## src/rtl/jtbubl_pkg.sv

```systemverilog
// Shared definitions for the Bubble Bobble ROM arbiter.
//   arb_state_t : arbiter FSM states
//   SLOT_*      : requester slot identifiers
//   kw_max      : widest of three cache key widths (sizes the latched key)
package jtbubl_pkg;

  typedef enum logic [1:0] {
    IDLE      = 2'd0,
    WAIT_ACK  = 2'd1,
    WAIT_DATA = 2'd2
  } arb_state_t;

  localparam logic [1:0] SLOT_GFX  = 2'd0;
  localparam logic [1:0] SLOT_MAIN = 2'd1;
  localparam logic [1:0] SLOT_SND  = 2'd2;

  function automatic int kw_max(input int a, input int b, input int c);
    int m;
    m = a;
    if (b > m) m = b;
    if (c > m) m = c;
    return m;
  endfunction

endpackage

```

## src/rtl/jtbubl_rom_slot.sv

```systemverilog
// One requester slot: single-entry, word-granular read cache.
//   cs, addr            : requester strobe and address
//   fill_we/key/data    : cache write from the arbiter (one-cycle strobe)
//   key                 : word key of the live address
//   data                : cached word (DW=32) or selected byte (DW=8)
//   ok                  : hit, combinational on the live address
//   miss                : cs asserted without a hit; asks the arbiter for a fill
module jtbubl_rom_slot #(
  parameter int AW = 17,
  parameter int DW = 8,
  parameter int KW = 15
) (
  input  logic          rst,
  input  logic          clk,
  input  logic          cs,
  input  logic [AW-1:0] addr,
  input  logic          fill_we,
  input  logic [KW-1:0] fill_key,
  input  logic [31:0]   fill_data,
  output logic [KW-1:0] key,
  output logic [DW-1:0] data,
  output logic          ok,
  output logic          miss
);

  logic          valid_q;
  logic [KW-1:0] tag_q;
  logic [31:0]   word_q;
  logic          hit;

  generate
    if (DW == 32) begin : g_word
      assign key  = addr;
      assign data = word_q;
    end else begin : g_byte
      // Byte lanes are little-endian within the cached word.
      assign key  = addr[AW-1:2];
      assign data = DW'(word_q >> {addr[1:0], 3'b000});
    end
  endgenerate

  always_ff @(posedge clk or posedge rst) begin
    if (rst) begin
      valid_q <= 1'b0;
      tag_q   <= '0;
      word_q  <= '0;
    end else if (fill_we) begin
      valid_q <= 1'b1;
      tag_q   <= fill_key;
      word_q  <= fill_data;
    end
  end

  assign hit  = cs & valid_q & (tag_q == key);
  assign ok   = hit;
  assign miss = cs & ~hit;

endmodule

```

## src/rtl/jtbubl_rom_arb.sv

```systemverilog
// Shares the SDRAM read port among gfx (32-bit), main CPU and sound CPU
// (8-bit) ROM requesters, each fronted by a one-word cache.
//   gfx_* / main_* / snd_* : slot cs/addr in, data/ok out
//   sdram_req/addr/ack     : request channel to the SDRAM controller
//   data_rdy/data_read     : read-return channel
//   fsm_state              : current arbiter state, for observation
// Handshake: sdram_req rises with sdram_addr stable and both are held
// unchanged until the cycle sdram_ack is seen; req drops the cycle after.
// Read data is taken on the single data_rdy pulse after (or with) the ack;
// data_rdy arriving in any other state is ignored.
// Grants are fixed priority gfx > main > snd, evaluated only in IDLE, so a
// transfer in flight is never preempted.
module jtbubl_rom_arb
  import jtbubl_pkg::*;
#(
  parameter int          GFX_AW      = 18,
  parameter int          MAIN_AW     = 17,
  parameter int          SND_AW      = 15,
  parameter logic [21:0] GFX_OFFSET  = 22'h10_0000,
  parameter logic [21:0] MAIN_OFFSET = 22'h00_0000,
  parameter logic [21:0] SND_OFFSET  = 22'h08_0000
) (
  input  logic               rst,
  input  logic               clk,
  input  logic               gfx_cs,
  input  logic [GFX_AW-1:0]  gfx_addr,
  output logic [31:0]        gfx_data,
  output logic               gfx_ok,
  input  logic               main_cs,
  input  logic [MAIN_AW-1:0] main_addr,
  output logic [7:0]         main_data,
  output logic               main_ok,
  input  logic               snd_cs,
  input  logic [SND_AW-1:0]  snd_addr,
  output logic [7:0]         snd_data,
  output logic               snd_ok,
  output logic               sdram_req,
  output logic [21:0]        sdram_addr,
  input  logic               sdram_ack,
  input  logic               data_rdy,
  input  logic [31:0]        data_read,
  output logic [1:0]         fsm_state
);

  localparam int GFX_KW  = GFX_AW;
  localparam int MAIN_KW = MAIN_AW - 2;
  localparam int SND_KW  = SND_AW - 2;
  localparam int KW      = kw_max(GFX_KW, MAIN_KW, SND_KW);

  arb_state_t         state_q, state_d;
  logic [1:0]         slot_q, slot_d;
  logic [KW-1:0]      key_q, key_d;
  logic [21:0]        addr_q, addr_d;
  logic               fill;

  logic [GFX_KW-1:0]  gfx_key;
  logic [MAIN_KW-1:0] main_key;
  logic [SND_KW-1:0]  snd_key;
  logic               gfx_miss, main_miss, snd_miss;

  jtbubl_rom_slot #(.AW(GFX_AW), .DW(32), .KW(GFX_KW)) u_gfx (
    .rst(rst), .clk(clk), .cs(gfx_cs), .addr(gfx_addr),
    .fill_we(fill && slot_q == SLOT_GFX), .fill_key(key_q[GFX_KW-1:0]),
    .fill_data(data_read), .key(gfx_key), .data(gfx_data),
    .ok(gfx_ok), .miss(gfx_miss)
  );

  jtbubl_rom_slot #(.AW(MAIN_AW), .DW(8), .KW(MAIN_KW)) u_main (
    .rst(rst), .clk(clk), .cs(main_cs), .addr(main_addr),
    .fill_we(fill && slot_q == SLOT_MAIN), .fill_key(key_q[MAIN_KW-1:0]),
    .fill_data(data_read), .key(main_key), .data(main_data),
    .ok(main_ok), .miss(main_miss)
  );

  jtbubl_rom_slot #(.AW(SND_AW), .DW(8), .KW(SND_KW)) u_snd (
    .rst(rst), .clk(clk), .cs(snd_cs), .addr(snd_addr),
    .fill_we(fill && slot_q == SLOT_SND), .fill_key(key_q[SND_KW-1:0]),
    .fill_data(data_read), .key(snd_key), .data(snd_data),
    .ok(snd_ok), .miss(snd_miss)
  );

  always_ff @(posedge clk or posedge rst) begin
    if (rst) begin
      state_q <= IDLE;
      slot_q  <= SLOT_GFX;
      key_q   <= '0;
      addr_q  <= '0;
    end else begin
      state_q <= state_d;
      slot_q  <= slot_d;
      key_q   <= key_d;
      addr_q  <= addr_d;
    end
  end

  always_comb begin
    state_d = state_q;
    slot_d  = slot_q;
    key_d   = key_q;
    addr_d  = addr_q;
    fill    = 1'b0;
    case (state_q)
      IDLE: begin
        if (gfx_miss) begin
          slot_d  = SLOT_GFX;
          key_d   = KW'(gfx_key);
          addr_d  = GFX_OFFSET + 22'(gfx_key);
          state_d = WAIT_ACK;
        end else if (main_miss) begin
          slot_d  = SLOT_MAIN;
          key_d   = KW'(main_key);
          addr_d  = MAIN_OFFSET + 22'(main_key);
          state_d = WAIT_ACK;
        end else if (snd_miss) begin
          slot_d  = SLOT_SND;
          key_d   = KW'(snd_key);
          addr_d  = SND_OFFSET + 22'(snd_key);
          state_d = WAIT_ACK;
        end
      end
      WAIT_ACK: begin
        if (sdram_ack) begin
          // A controller may return data in the ack cycle itself.
          if (data_rdy) begin
            fill    = 1'b1;
            state_d = IDLE;
          end else begin
            state_d = WAIT_DATA;
          end
        end
      end
      WAIT_DATA: begin
        if (data_rdy) begin
          fill    = 1'b1;
          state_d = IDLE;
        end
      end
      default: state_d = IDLE;
    endcase
  end

  assign sdram_req  = (state_q == WAIT_ACK);
  assign sdram_addr = addr_q;
  assign fsm_state  = state_q;

endmodule

```

## config.mk

```make
export PLATFORM = asap7
export DESIGN_NAME = jtbubl_rom_arb
export DESIGN_NICKNAME = d
export VERILOG_FILES = /design/src/rtl/jtbubl_pkg.sv /design/src/rtl/jtbubl_rom_slot.sv /design/src/rtl/jtbubl_rom_arb.sv
export SDC_FILE = /design/constraint.sdc
export NUM_CORES = 1
export LEC_CHECK = 0
export BUFFER_PORTS_ARGS = -buffer_cell BUFx2_ASAP7_75t_R
export CAP_MARGIN = 20
export CORE_MARGIN = 1
export CORE_UTILIZATION = 33
export CORNER = BC
export DETAILED_ROUTE_END_ITERATION = 10
export GPL_ROUTABILITY_DRIVEN = 0
export SLEW_MARGIN = 20
export SYNTH_ARGS = -nofsm -noshare
export SYNTH_HDL_FRONTEND = slang
export SYNTH_SLANG_ARGS = --single-unit
```

## constraint.sdc

```tcl
# times in ps, capacitances in fF
create_clock -name clk -period 350 [get_ports clk]
set_clock_uncertainty 5 [all_clocks]
set_input_delay 17.5 -clock clk [delete_from_list [all_inputs] [get_ports clk]]
set_output_delay 17.5 -clock clk [all_outputs]
set_load 5 [all_outputs]
```

==> results by group, run 1 <==
Status
  – Status: complete, no violations

Synthesis
  – Simple-gate share of the synthesized area: 15.8%
  – Post-synthesis compound-gate area fraction: 24.0%
  – FFs w/ async S/R, synth: 100%
  – Largest family of logic cells by synthesized area: compound AO/OA/AOI/OAI gates
  – Synth cell count leaders: 168 x DFFASRHQNx1, 150 x OA21x2, 139 x INVx1
  – Adder-cell share of the synthesized area: 0%
  – Synth top area cells: DFFASRHQNx1 49%, OA21x2 12%, NAND2x1 7.1%
  – Post-Syn Instances: 892
  – Top cell type's share of synthesized area: 48.9%
  – Yosys cell types: 33
  – Seq/Total Area, Yosys: 48.9%
  – Synth area leader: DFFASRHQNx1
  – Synthesized cell area: 130 um2
  – Mean Syn Cell Area: 0.146 um2
  – Most common cell in the netlist: DFFASRHQNx1
  – Fraction of synthesized cell area in xor and xnor cells: 3.34%
  – Yosys reg bits: 168
  – Ys Warns: 1
  – Main synth FF type: DFFASRHQNx1

STA
  – Tcrit/Tclk final: 91.1%
  – Peak Freq: 3.14 GHz
  – Unrepaired setup endpoints after global routing: no
  – Slew headroom: 48.7%
  – Final Max Slew Viols: 0
  – Crit path time final: 319 ps
  – Hold WS: 1.84 ps
  – Setup tns final: 0 ps
  – # setup viols final: 0
  – Final Hold Fails: 0
  – Worst Tran Pin Value: 164 ps

Global routing
  – Largest net degree at the start of global routing: 90
  – Vias in the first global route: 9590
  – GRT Total Usage: 9.04%
  – First-pass GRT wire length: 5.39 mm
  – Grt total ovfl: 0

Clocking
  – Root Buffer Master: BUFx4
  – Clk buf depth: 2
  – CTS tree: done
  – CTS clk-pin slew, worst paths: 14 ps
  – TritonCTS Buffers: 17
  – TritonCTS sink count: 168
  – Worst skew pair latency: 65 ps
  – H-Tree Depth: 4

Worst setup path
  – Startpoint types: register
  – Critical Path End Type: register
  – Worst-path maximum fanout: 36
  – Flop-to-flop setup slack: 31 ps
  – FF-to-FF End: key_q[8]
  – FF-to-FF Start: u_gfx.tag_q[15]
  – Crit path to: key_q[8]
  – Crit path DAT: 374 ps
  – Required time of the critical path: 405 ps
  – CP Class: register to register
  – Crit path from: u_gfx.tag_q[15]
  – Worst Reg-to-Reg Cells: 9

Drt
  – Pre-Repair DR Iteration Count: 4
  – Vias per cell: 6.45
  – Via count: 10200
  – Drt first-iter violations: 266
  – Residual DRC: 0
  – Final ANT Viol Nets: 0
  – DR WL/cell: 2.25 um
  – Final WL: 3.57 mm

Finish
  – P&R area growth vs syn: 33.8%
  – Non-filler cells, final: 1587
  – Area of the multi-input gates: 56.3 um2
  – Nets: 1517
  – Final Core Density: 44.6%
  – Antenna diodes: 0
  – Share of cells above drive strength 1: 50.9%
  – FILL cells: 1980
  – Post-route cell area: 174 um2
  – FF+latch area: 63.7 um2

Die
  – Die Area: 478 um2
  – Initial Util: 33.3%
  – Core area: 391 um2
  – Die Height: 21.9 um
  – # rows: 73
  – Die Width: 21.9 um
  – I/O Pins: 165

Placement
  – Post-detail-place hpwl: 2.47 mm
  – PortBufs: 162
  – Placed Area: 151 um2
  – DP Cell Count: 1329

Worst hold path
  – Worst Hold Class: input port to asynchronous set/reset pin

Pwr
  – Leak: 87.2 nW
  – Power per cell area: 24100 mW/mm2
  – Peak supply drop: 6.35 mV

Flow run
  – Max cap viols: 0
## state kept, by name, indices dropped and copies added (netlist names)
name / flops
fsm_state: 2
key_q: 17
sdram_addr: 3
slot_q: 1
u_gfx.data: 32
u_gfx.tag_q: 18
u_gfx.valid_q: 1
u_main.tag_q: 15
u_main.valid_q: 1
u_main.word_q: 32
u_snd.tag_q: 13
u_snd.valid_q: 1
u_snd.word_q: 32
## per-layer routing
metal  part of all wire, %  wire, um  track usage (%)
M7                       0         0                0
M6                       0         0                0
M5                     2.2        79             1.64
M4                     9.2       330             2.75
M3                      52      1840             19.2
M2                      37      1320             20.3
## cells by family (layout without fill, tap and decap cells)
family | Yosys count | in the layout
xor gates and xnor gates | 27 | 27
AOI/OAI and AO/OA | 276 | 276
DFF | 168 | 168
buffers and inverters | 190 | 571
other | 2 | 170
and+or+nand+nor | 229 | 229
## critical path, cell delays in order (launching register included)
cell	delay [ps]
DFFASRHQNx1	50
OA22x2	22
AND5x1	33
AND4x1	23
AO21x2	32
AO31x2	63
AOI211x1	20
BUFx2	21
AO21x1	15
BUFx2	14
## through the flow
stage               power, mW  setup WS (ps)
global route             4.33           28.5
CTS                      4.21           43.4
floorplan                3.06           11.5
finish                   4.20           31.0
global placement         3.38           72.6
detailed placement       3.39           69.1
## repair_timing
| item | 4_1_cts | 5_1_grt |
|---|---|---|
| hold buffers | 218 | 8 |
| endpoints found under the hold margin | 260 | 10 |
| setup buffers | 0 | 0 |
| gates resized for setup | 0 | 0 |
## worst min-delay path by stage
stage | start | end | slack [ps]
5_1_grt | data_read[13] | u_main.word_q[13] | 0.06
2_1_floorplan | data_rdy | fsm_state[1] | 16
6_report | rst | fsm_state[1] | 2
3_3_place_gp | rst | u_gfx.data[28] | 23
3_5_place_dp | rst | u_gfx.data[30] | 23
4_1_cts | data_read[11] | u_main.word_q[11] | 0.2
## cell usage in the layout (no fill, tap or decap), types with 6 or more instances in the layout
cell type and count:
AND4x1 8, OA211x2 32, TIEHIx1 168, BUFx10 16, AOI211x1 13, XOR2x2 26, AND2x2 6, INVx1 138
BUFx2 388, NOR2x1 19, OR2x2 55, AO21x2 8, OA21x2 150, AO21x1 46, DFFASRHQNx1 168, OR3x1 17
NAND2x1 105, AO211x2 13, BUFx6f 7, AND3x1 12
## area by class of cell
| cell class | count | area share [%] |
|---|---|---|
| Clock buffer | 19 | 2.14 |
| Clock inverter | 13 | 1.67 |
| Inverter | 139 | 3.51 |
| Multi-Input combinational cell | 532 | 32.3 |
| Sequential cell | 168 | 36.6 |
| Tap cell | 146 | 2.44 |
| Tie cell | 170 | 4.27 |
| Timing Repair Buffer | 400 | 17.1 |
## report_power, final
part | total, mW | switching, mW | internal, mW
Combinational | 2.02 | 0.947 | 1.08
Clock | 0.664 | 0.334 | 0.329
Sequential | 1.51 | 0.222 | 1.29
No activity file was read; power rests on OpenSTA's default activity.
==> inputs of run 2 (changes only) <==
--- a/config.mk
+++ b/config.mk
@@ -10,8 +10,10 @@
 export CORE_MARGIN = 1
 export CORE_UTILIZATION = 33
 export CORNER = BC
+export CTS_CLUSTER_SIZE = 14
 export DETAILED_ROUTE_END_ITERATION = 10
 export GPL_ROUTABILITY_DRIVEN = 0
+export REMOVE_ABC_BUFFERS = 1
 export SLEW_MARGIN = 20
 export SYNTH_ARGS = -nofsm -noshare
 export SYNTH_HDL_FRONTEND = slang
==> results by group, run 2 (synthesized netlist as in run 1, its figures left out) <==
Finish
  – Antenna diodes: 0
  – Final Core Density: 44.2%
  – Share of cells above drive strength 1: 50.8%
  – P&R area growth vs syn: 32.6%
  – FILL cells: 2031
  – Most frequent cells in the layout: 384 x BUFx2, 168 x DFFASRHQNx1, 168 x TIEHIx1, 150 x OA21x2, 138 x INVx1
  – Commonest non-fill, non-tap cell in the layout: BUFx2
  – Area of the multi-input gates: 56.3 um2
  – Nets: 1514
  – FF+latch area: 63.7 um2

Worst hold path
  – Worst hold path stage count: 5
  – End point of the worst hold path: u_gfx.data[24]
  – Worst Hold Class: input port to register
  – Min-delay src: data_read[24]

Drt
  – Final ANT Viol Nets: 0
  – Residual DRC: 0
  – Drt first-iter violations: 176
  – DR WL/cell: 2.10 um
  – Final WL: 3.32 mm
  – Pre-Repair DR Iteration Count: 3
  – Vias per cell: 6.37
  – Via count: 10100

Worst setup path
  – CP peak stage delay: 64 ps
  – Flop-to-flop setup slack: 46 ps
  – Crit path cell chain: OA22x2 -> AND5x1 -> AND4x1 -> AO21x2 -> AO31x2 -> AOI211x1 -> BUFx2 -> AO21x2
  – Most frequent CP cell: AO21x2
  – Cell family with most CP delay: compound AO/OA/AOI/OAI gates
  – Required time of the critical path: 402 ps
  – Slowest CP cell: AO31x2
  – FF-to-FF End: key_q[1]
  – Worst Reg-to-Reg Cells: 8
  – Bufs and invs on worst path: 1
  – CP Class: register to register
  – Critical Path End Type: register
  – Crit path DAT: 355 ps
  – Startpoint types: register
  – FF-to-FF Start: u_gfx.tag_q[16]
  – Worst-path maximum fanout: 36

Clocking
  – CTS tree: done
  – Root Buffer Master: BUFx4
  – Worst skew pair latency: 64 ps
  – Resized Gates After CTS: 0
  – Post-CTS Hold Buffers: 221
  – CTS clk-pin slew, worst paths: 14 ps
  – H-Tree Depth: 4
  – TritonCTS Buffers: 17
  – TritonCTS sink count: 168
  – Clk buf depth: 2
  – Postcts setup bufs: 0

STA
  – Unrepaired setup endpoints after global routing: no
  – Worst Tran Pin Value: 128 ps
  – Setup tns final: 0 ps
  – Final Hold Fails: 0
  – Tcrit/Tclk final: 86.7%
  – # setup viols final: 0
  – Final worst-path setup slack: 46.4 ps
  – Crit path time final: 304 ps
  – Final Max Slew Viols: 0
  – Peak Freq: 3.29 GHz
  – Slew headroom: 60.1%

Die
  – Die Height: 21.9 um
  – Die Width: 21.9 um
  – # rows: 73
  – Initial Util: 33.3%
  – Die Area: 478 um2
  – Core area: 391 um2
  – I/O Pins: 165

Global routing
  – Vias in the first global route: 9495
  – First-pass GRT wire length: 5.15 mm
  – Grt total ovfl: 0
  – GRT Total Usage: 8.50%
  – Largest net degree at the start of global routing: 46

Pwr
  – Leak: 87.3 nW
  – Power per cell area: 24200 mW/mm2
  – Peak supply drop: 5.19 mV

Flow run
  – Max cap viols: 0

Placement
  – PortBufs: 162
  – Dpl ws: 70.7 ps
  – Post-detail-place hpwl: 2.29 mm

Status
  – Status: complete, no violations
run 2: cell count changes in the layout (fill, tap and decap cells not counted):
| cell | previous run | this run |
|---|---|---|
| BUFx6f | 7 | 8 |
| INVx5 | 5 | 1 |
| CKINVDCx6p67 | 3 | 0 |
| BUFx12 | 0 | 3 |
| INVx3 | 2 | 6 |
| CKINVDCx5p33 | 3 | 0 |
| INVx4 | 0 | 3 |
| BUFx2 | 388 | 384 |
| CKINVDCx8 | 1 | 0 |
| BUFx8 | 2 | 3 |
run 2: report_power, final:
| group | switching, mW | leakage, nW | internal [mW] | total (mW) |
|---|---|---|---|---|
| clock | 0.287 | 4.87 | 0.379 | 0.666 |
| combinational | 0.929 | 62.0 | 1.07 | 2.00 |
| sequential | 0.223 | 20.5 | 1.29 | 1.51 |
| total | 1.44 | 87.3 | 2.74 | 4.18 |
run 2: area by class of cell:
type,instances,share of cell area [%]
flip-flops and latches,168,36.9
tie cells,170,4.31
repair buffers,397,17.1
multi-input cells,532,32.6
clock inverters,9,0.422
inverters,139,3.54
well taps,146,2.47
clock buffers,23,2.66
run 2: how the worst max path moves through the flow:
stage                           to        startpoint  depth (start not counted)
finish                    key_q[1]   u_gfx.tag_q[16]                          8
global placement          key_q[1]   u_gfx.tag_q[15]                          7
detailed placement        key_q[1]  u_main.tag_q[11]                          7
global route              key_q[1]   u_gfx.tag_q[15]                          8
floorplan           u_snd.tag_q[0]      fsm_state[0]                          7
CTS                        main_ok  u_main.tag_q[13]                          6
run 2: worst reg2reg max path: stages, from the launching register on:
cell and delay, ps:
DFFASRHQNx1 50, OA22x2 22, AND5x1 32, AND4x1 23
AO21x2 32, AO31x2 65, AOI211x1 28, BUFx2 21
AO21x2 18
run 2: through the flow:
| step | hold slack [ps] | std cells | power (mW) | instance area (um2) |
|---|---|---|---|---|
| 2_1_floorplan | 16.1 | 1009 | 3.02 | 133 |
| 3_3_place_gp | 31.1 | 1330 | 3.36 | 151 |
| 3_5_place_dp | 31.6 | 1330 | 3.37 | 151 |
| 4_1_cts | 0.114 | 1583 | 4.19 | 173 |
| 5_1_grt | 0.0913 | 1584 | 4.32 | 173 |
| 6_report | 3.07 | 1584 | 4.18 | 173 |
run 2: routing by layer:
layer	GRT usage, %	vias up	share of wire (%)	wire [um]
M7	0	-	0	0
M6	0	0	0.090	3
M5	1.75	2	2.2	74
M4	2.41	83	9.5	315
M3	16.8	573	48	1580
M2	20.6	5633	41	1350
M1	-	3798	-	-
==> inputs of run 3 (changes only) <==
--- a/config.mk
+++ b/config.mk
@@ -5,6 +5,7 @@
 export SDC_FILE = /design/constraint.sdc
 export NUM_CORES = 1
 export LEC_CHECK = 0
+export ABC_AREA = 1
 export BUFFER_PORTS_ARGS = -buffer_cell BUFx2_ASAP7_75t_R
 export CAP_MARGIN = 20
 export CORE_MARGIN = 1
==> results by group, run 3 <==
Status
  – Status: complete, no violations

Pwr
  – Total power after layout: 4.26 mW
  – Power per cell area: 22600 mW/mm2
  – Leak: 98.7 nW
  – Peak supply drop: 5.83 mV

Drt
  – M4 WL post-DR: 364 um
  – Residual DRC: 0
  – Vias per cell: 6.22
  – Final WL: 3.63 mm
  – Routed wl M3: 1.77 mm
  – Drt first-iter violations: 200
  – Final ANT Viol Nets: 0
  – Via count: 11100
  – DR WL/cell: 2.03 um
  – Pre-Repair DR Iteration Count: 4
  – M2 WL: 1.42 mm

STA
  – Tcrit/Tclk final: 90.6%
  – Unrepaired setup endpoints after global routing: no
  – Final Hold Fails: 0
  – # setup viols final: 0
  – Slew headroom: 57.5%
  – Peak Freq: 3.15 GHz
  – Final Max Slew Viols: 0
  – Crit path time final: 317 ps
  – Worst Tran Pin Value: 136 ps

Clocking
  – Root Buffer Master: BUFx4
  – TritonCTS sink count: 168
  – Clk buf depth: 2
  – CTS clk-pin slew, worst paths: 14 ps
  – TritonCTS Buffers: 17
  – H-Tree Depth: 4
  – Worst skew pair latency: 66 ps
  – CTS tree: done

Die
  – Die Height: 22.9 um
  – # rows: 77
  – Core area: 433 um2
  – Initial Util: 33.3%
  – Die Width: 22.9 um
  – Die Area: 524 um2
  – I/O Pins: 165

Synthesis
  – Synth cell count leaders: 273 x NAND2x1, 168 x DFFASRHQNx1, 124 x INVx1
  – Top cell type's share of synthesized area: 44.2%
  – Mean Syn Cell Area: 0.136 um2
  – Synth area leader: DFFASRHQNx1
  – Synthesized cell area: 144 um2
  – Seq/Total Area, Yosys: 44.2%
  – FFs w/ async S/R, synth: 100%
  – Yosys reg bits: 168
  – Yosys cell types: 32
  – Ys Warns: 1
  – Synth top area cells: DFFASRHQNx1 44%, NAND2x1 17%, OA21x2 8.6%
  – Post-Syn Instances: 1057
  – Most common cell in the netlist: NAND2x1
  – Main synth FF type: DFFASRHQNx1

Finish
  – Nets: 1704
  – Commonest non-fill, non-tap cell in the layout: BUFx2
  – P&R area growth vs syn: 30.8%
  – Share of cells above drive strength 1: 39.6%
  – Non-filler cells, final: 1782
  – Antenna diodes: 0
  – Most frequent cells in the layout: 405 x BUFx2, 273 x NAND2x1, 168 x DFFASRHQNx1, 168 x TIEHIx1, 123 x INVx1

Worst setup path
  – CP Class: register to register
  – Critical Path End Type: register
  – Crit path DAT: 361 ps
  – Worst-path maximum fanout: 24
  – Required time of the critical path: 394 ps
  – Startpoint types: register

Worst hold path
  – Worst Hold Class: input port to register

Global routing
  – Vias in the first global route: 10400
  – Largest net degree at the start of global routing: 51
  – Grt total ovfl: 0
  – First-pass GRT wire length: 5.55 mm
  – GRT Total Usage: 8.33%

Placement
  – Post-detail-place hpwl: 2.58 mm
  – PortBufs: 162
  – DP Cell Count: 1509

Flow run
  – Max cap viols: 0
-- run 3: cell families (layout without fill, tap and decap cells) --
| kind of cell | Yosys count | after routing | share of synthesized area, % |
|---|---|---|---|
| compound gates | 264 | 264 | 18.8 |
| simple gates | 422 | 422 | 27.4 |
| buf+inv | 180 | 583 | 7.22 |
| other cells | 2 | 170 | 0.0607 |
| xor+xnor | 21 | 21 | 2.34 |
| flops | 168 | 168 | 44.2 |
-- run 3: per-stage QoR --
step | worst slack, ps | area, um2 | util, % | setup TNS, ps | hold slack (ps)
final | 32.9 | 189 | 43.5 | 0 | 2.98
after detailed placement | 72.0 | 165 | 38.2 | 0 | 32.0
after floorplan | -90.2 | 147 | - | -4586 | 17.4
after global routing | 23.8 | 189 | 43.5 | 0 | 0.321
after CTS | 37.3 | 188 | 43.5 | 0 | 0.410
after global placement | 74.5 | 165 | 38.2 | 0 | 32.0
-- run 3: worst paths after layout --
check                              endpoint            from  depth (start not counted)  slack (ps)
max                                key_q[7]  u_gfx.tag_q[6]                         14          33
min                                key_q[9]   main_addr[11]                          8           3
max reg2reg                        key_q[7]  u_gfx.tag_q[6]                         14          33
min reg2reg                   u_snd.valid_q   u_snd.valid_q                          1          33
max in group asynchronous          key_q[2]             rst                          8         242
min in group asynchronous  u_main.tag_q[11]             rst                          7          11
-- run 3: repair_timing --
item | in CTS | in global routing
gates resized for setup | 0 | 0
hold buffers | 240 | 1
setup buffers | 0 | 0
hold endpoints to repair | 158 | 1
-- run 3: report_power, final --
| part | internal [mW] | switching [mW] | leakage [nW] | total [mW] |
|---|---|---|---|---|
| clock | 0.338 | 0.308 | 4.56 | 0.646 |
| combinational | 1.00 | 1.08 | 73.8 | 2.09 |
| sequential | 1.23 | 0.296 | 20.4 | 1.52 |
| total | 2.57 | 1.69 | 98.7 | 4.26 |
-- run 3: final cells by class --
cell class / instances / area, um2
tie: 170 / 7.44
multi-input combinational: 707 / 70.1
fill: 2261 / 245
inverter: 126 / 5.58
clock inverter: 11 / 1.47
tap: 154 / 4.49
sequential: 168 / 63.7
clock buffer: 21 / 3.98
timing repair buffer: 425 / 31.8
-- run 3: metal layers --
metal  part of all wire (%)  global-route usage (%)  vias to the layer above
M5                      2.2                    1.77                        0
M2                       39                    19.0                     6181
M3                       49                    16.7                      572
M7                        0                       0                        -
M4                       10                    3.28                       93
M1                        -                       -                     4240
M6                        0                       0                        0
-- run 3: worst max-delay path: stages, from the launching register on --
cell and delay (ps):
DFFASRHQNx1 55, NAND2x1 23, NAND2x1 8, AO21x1 17, NOR2x1 9, NAND2x1 10, OAI21x1 33, BUFx3 43
NOR2x1 14, BUFx2 17, AOI21x1 8, BUFx2 17, NAND2x2 5, BUFx2 16, NAND2x2 7
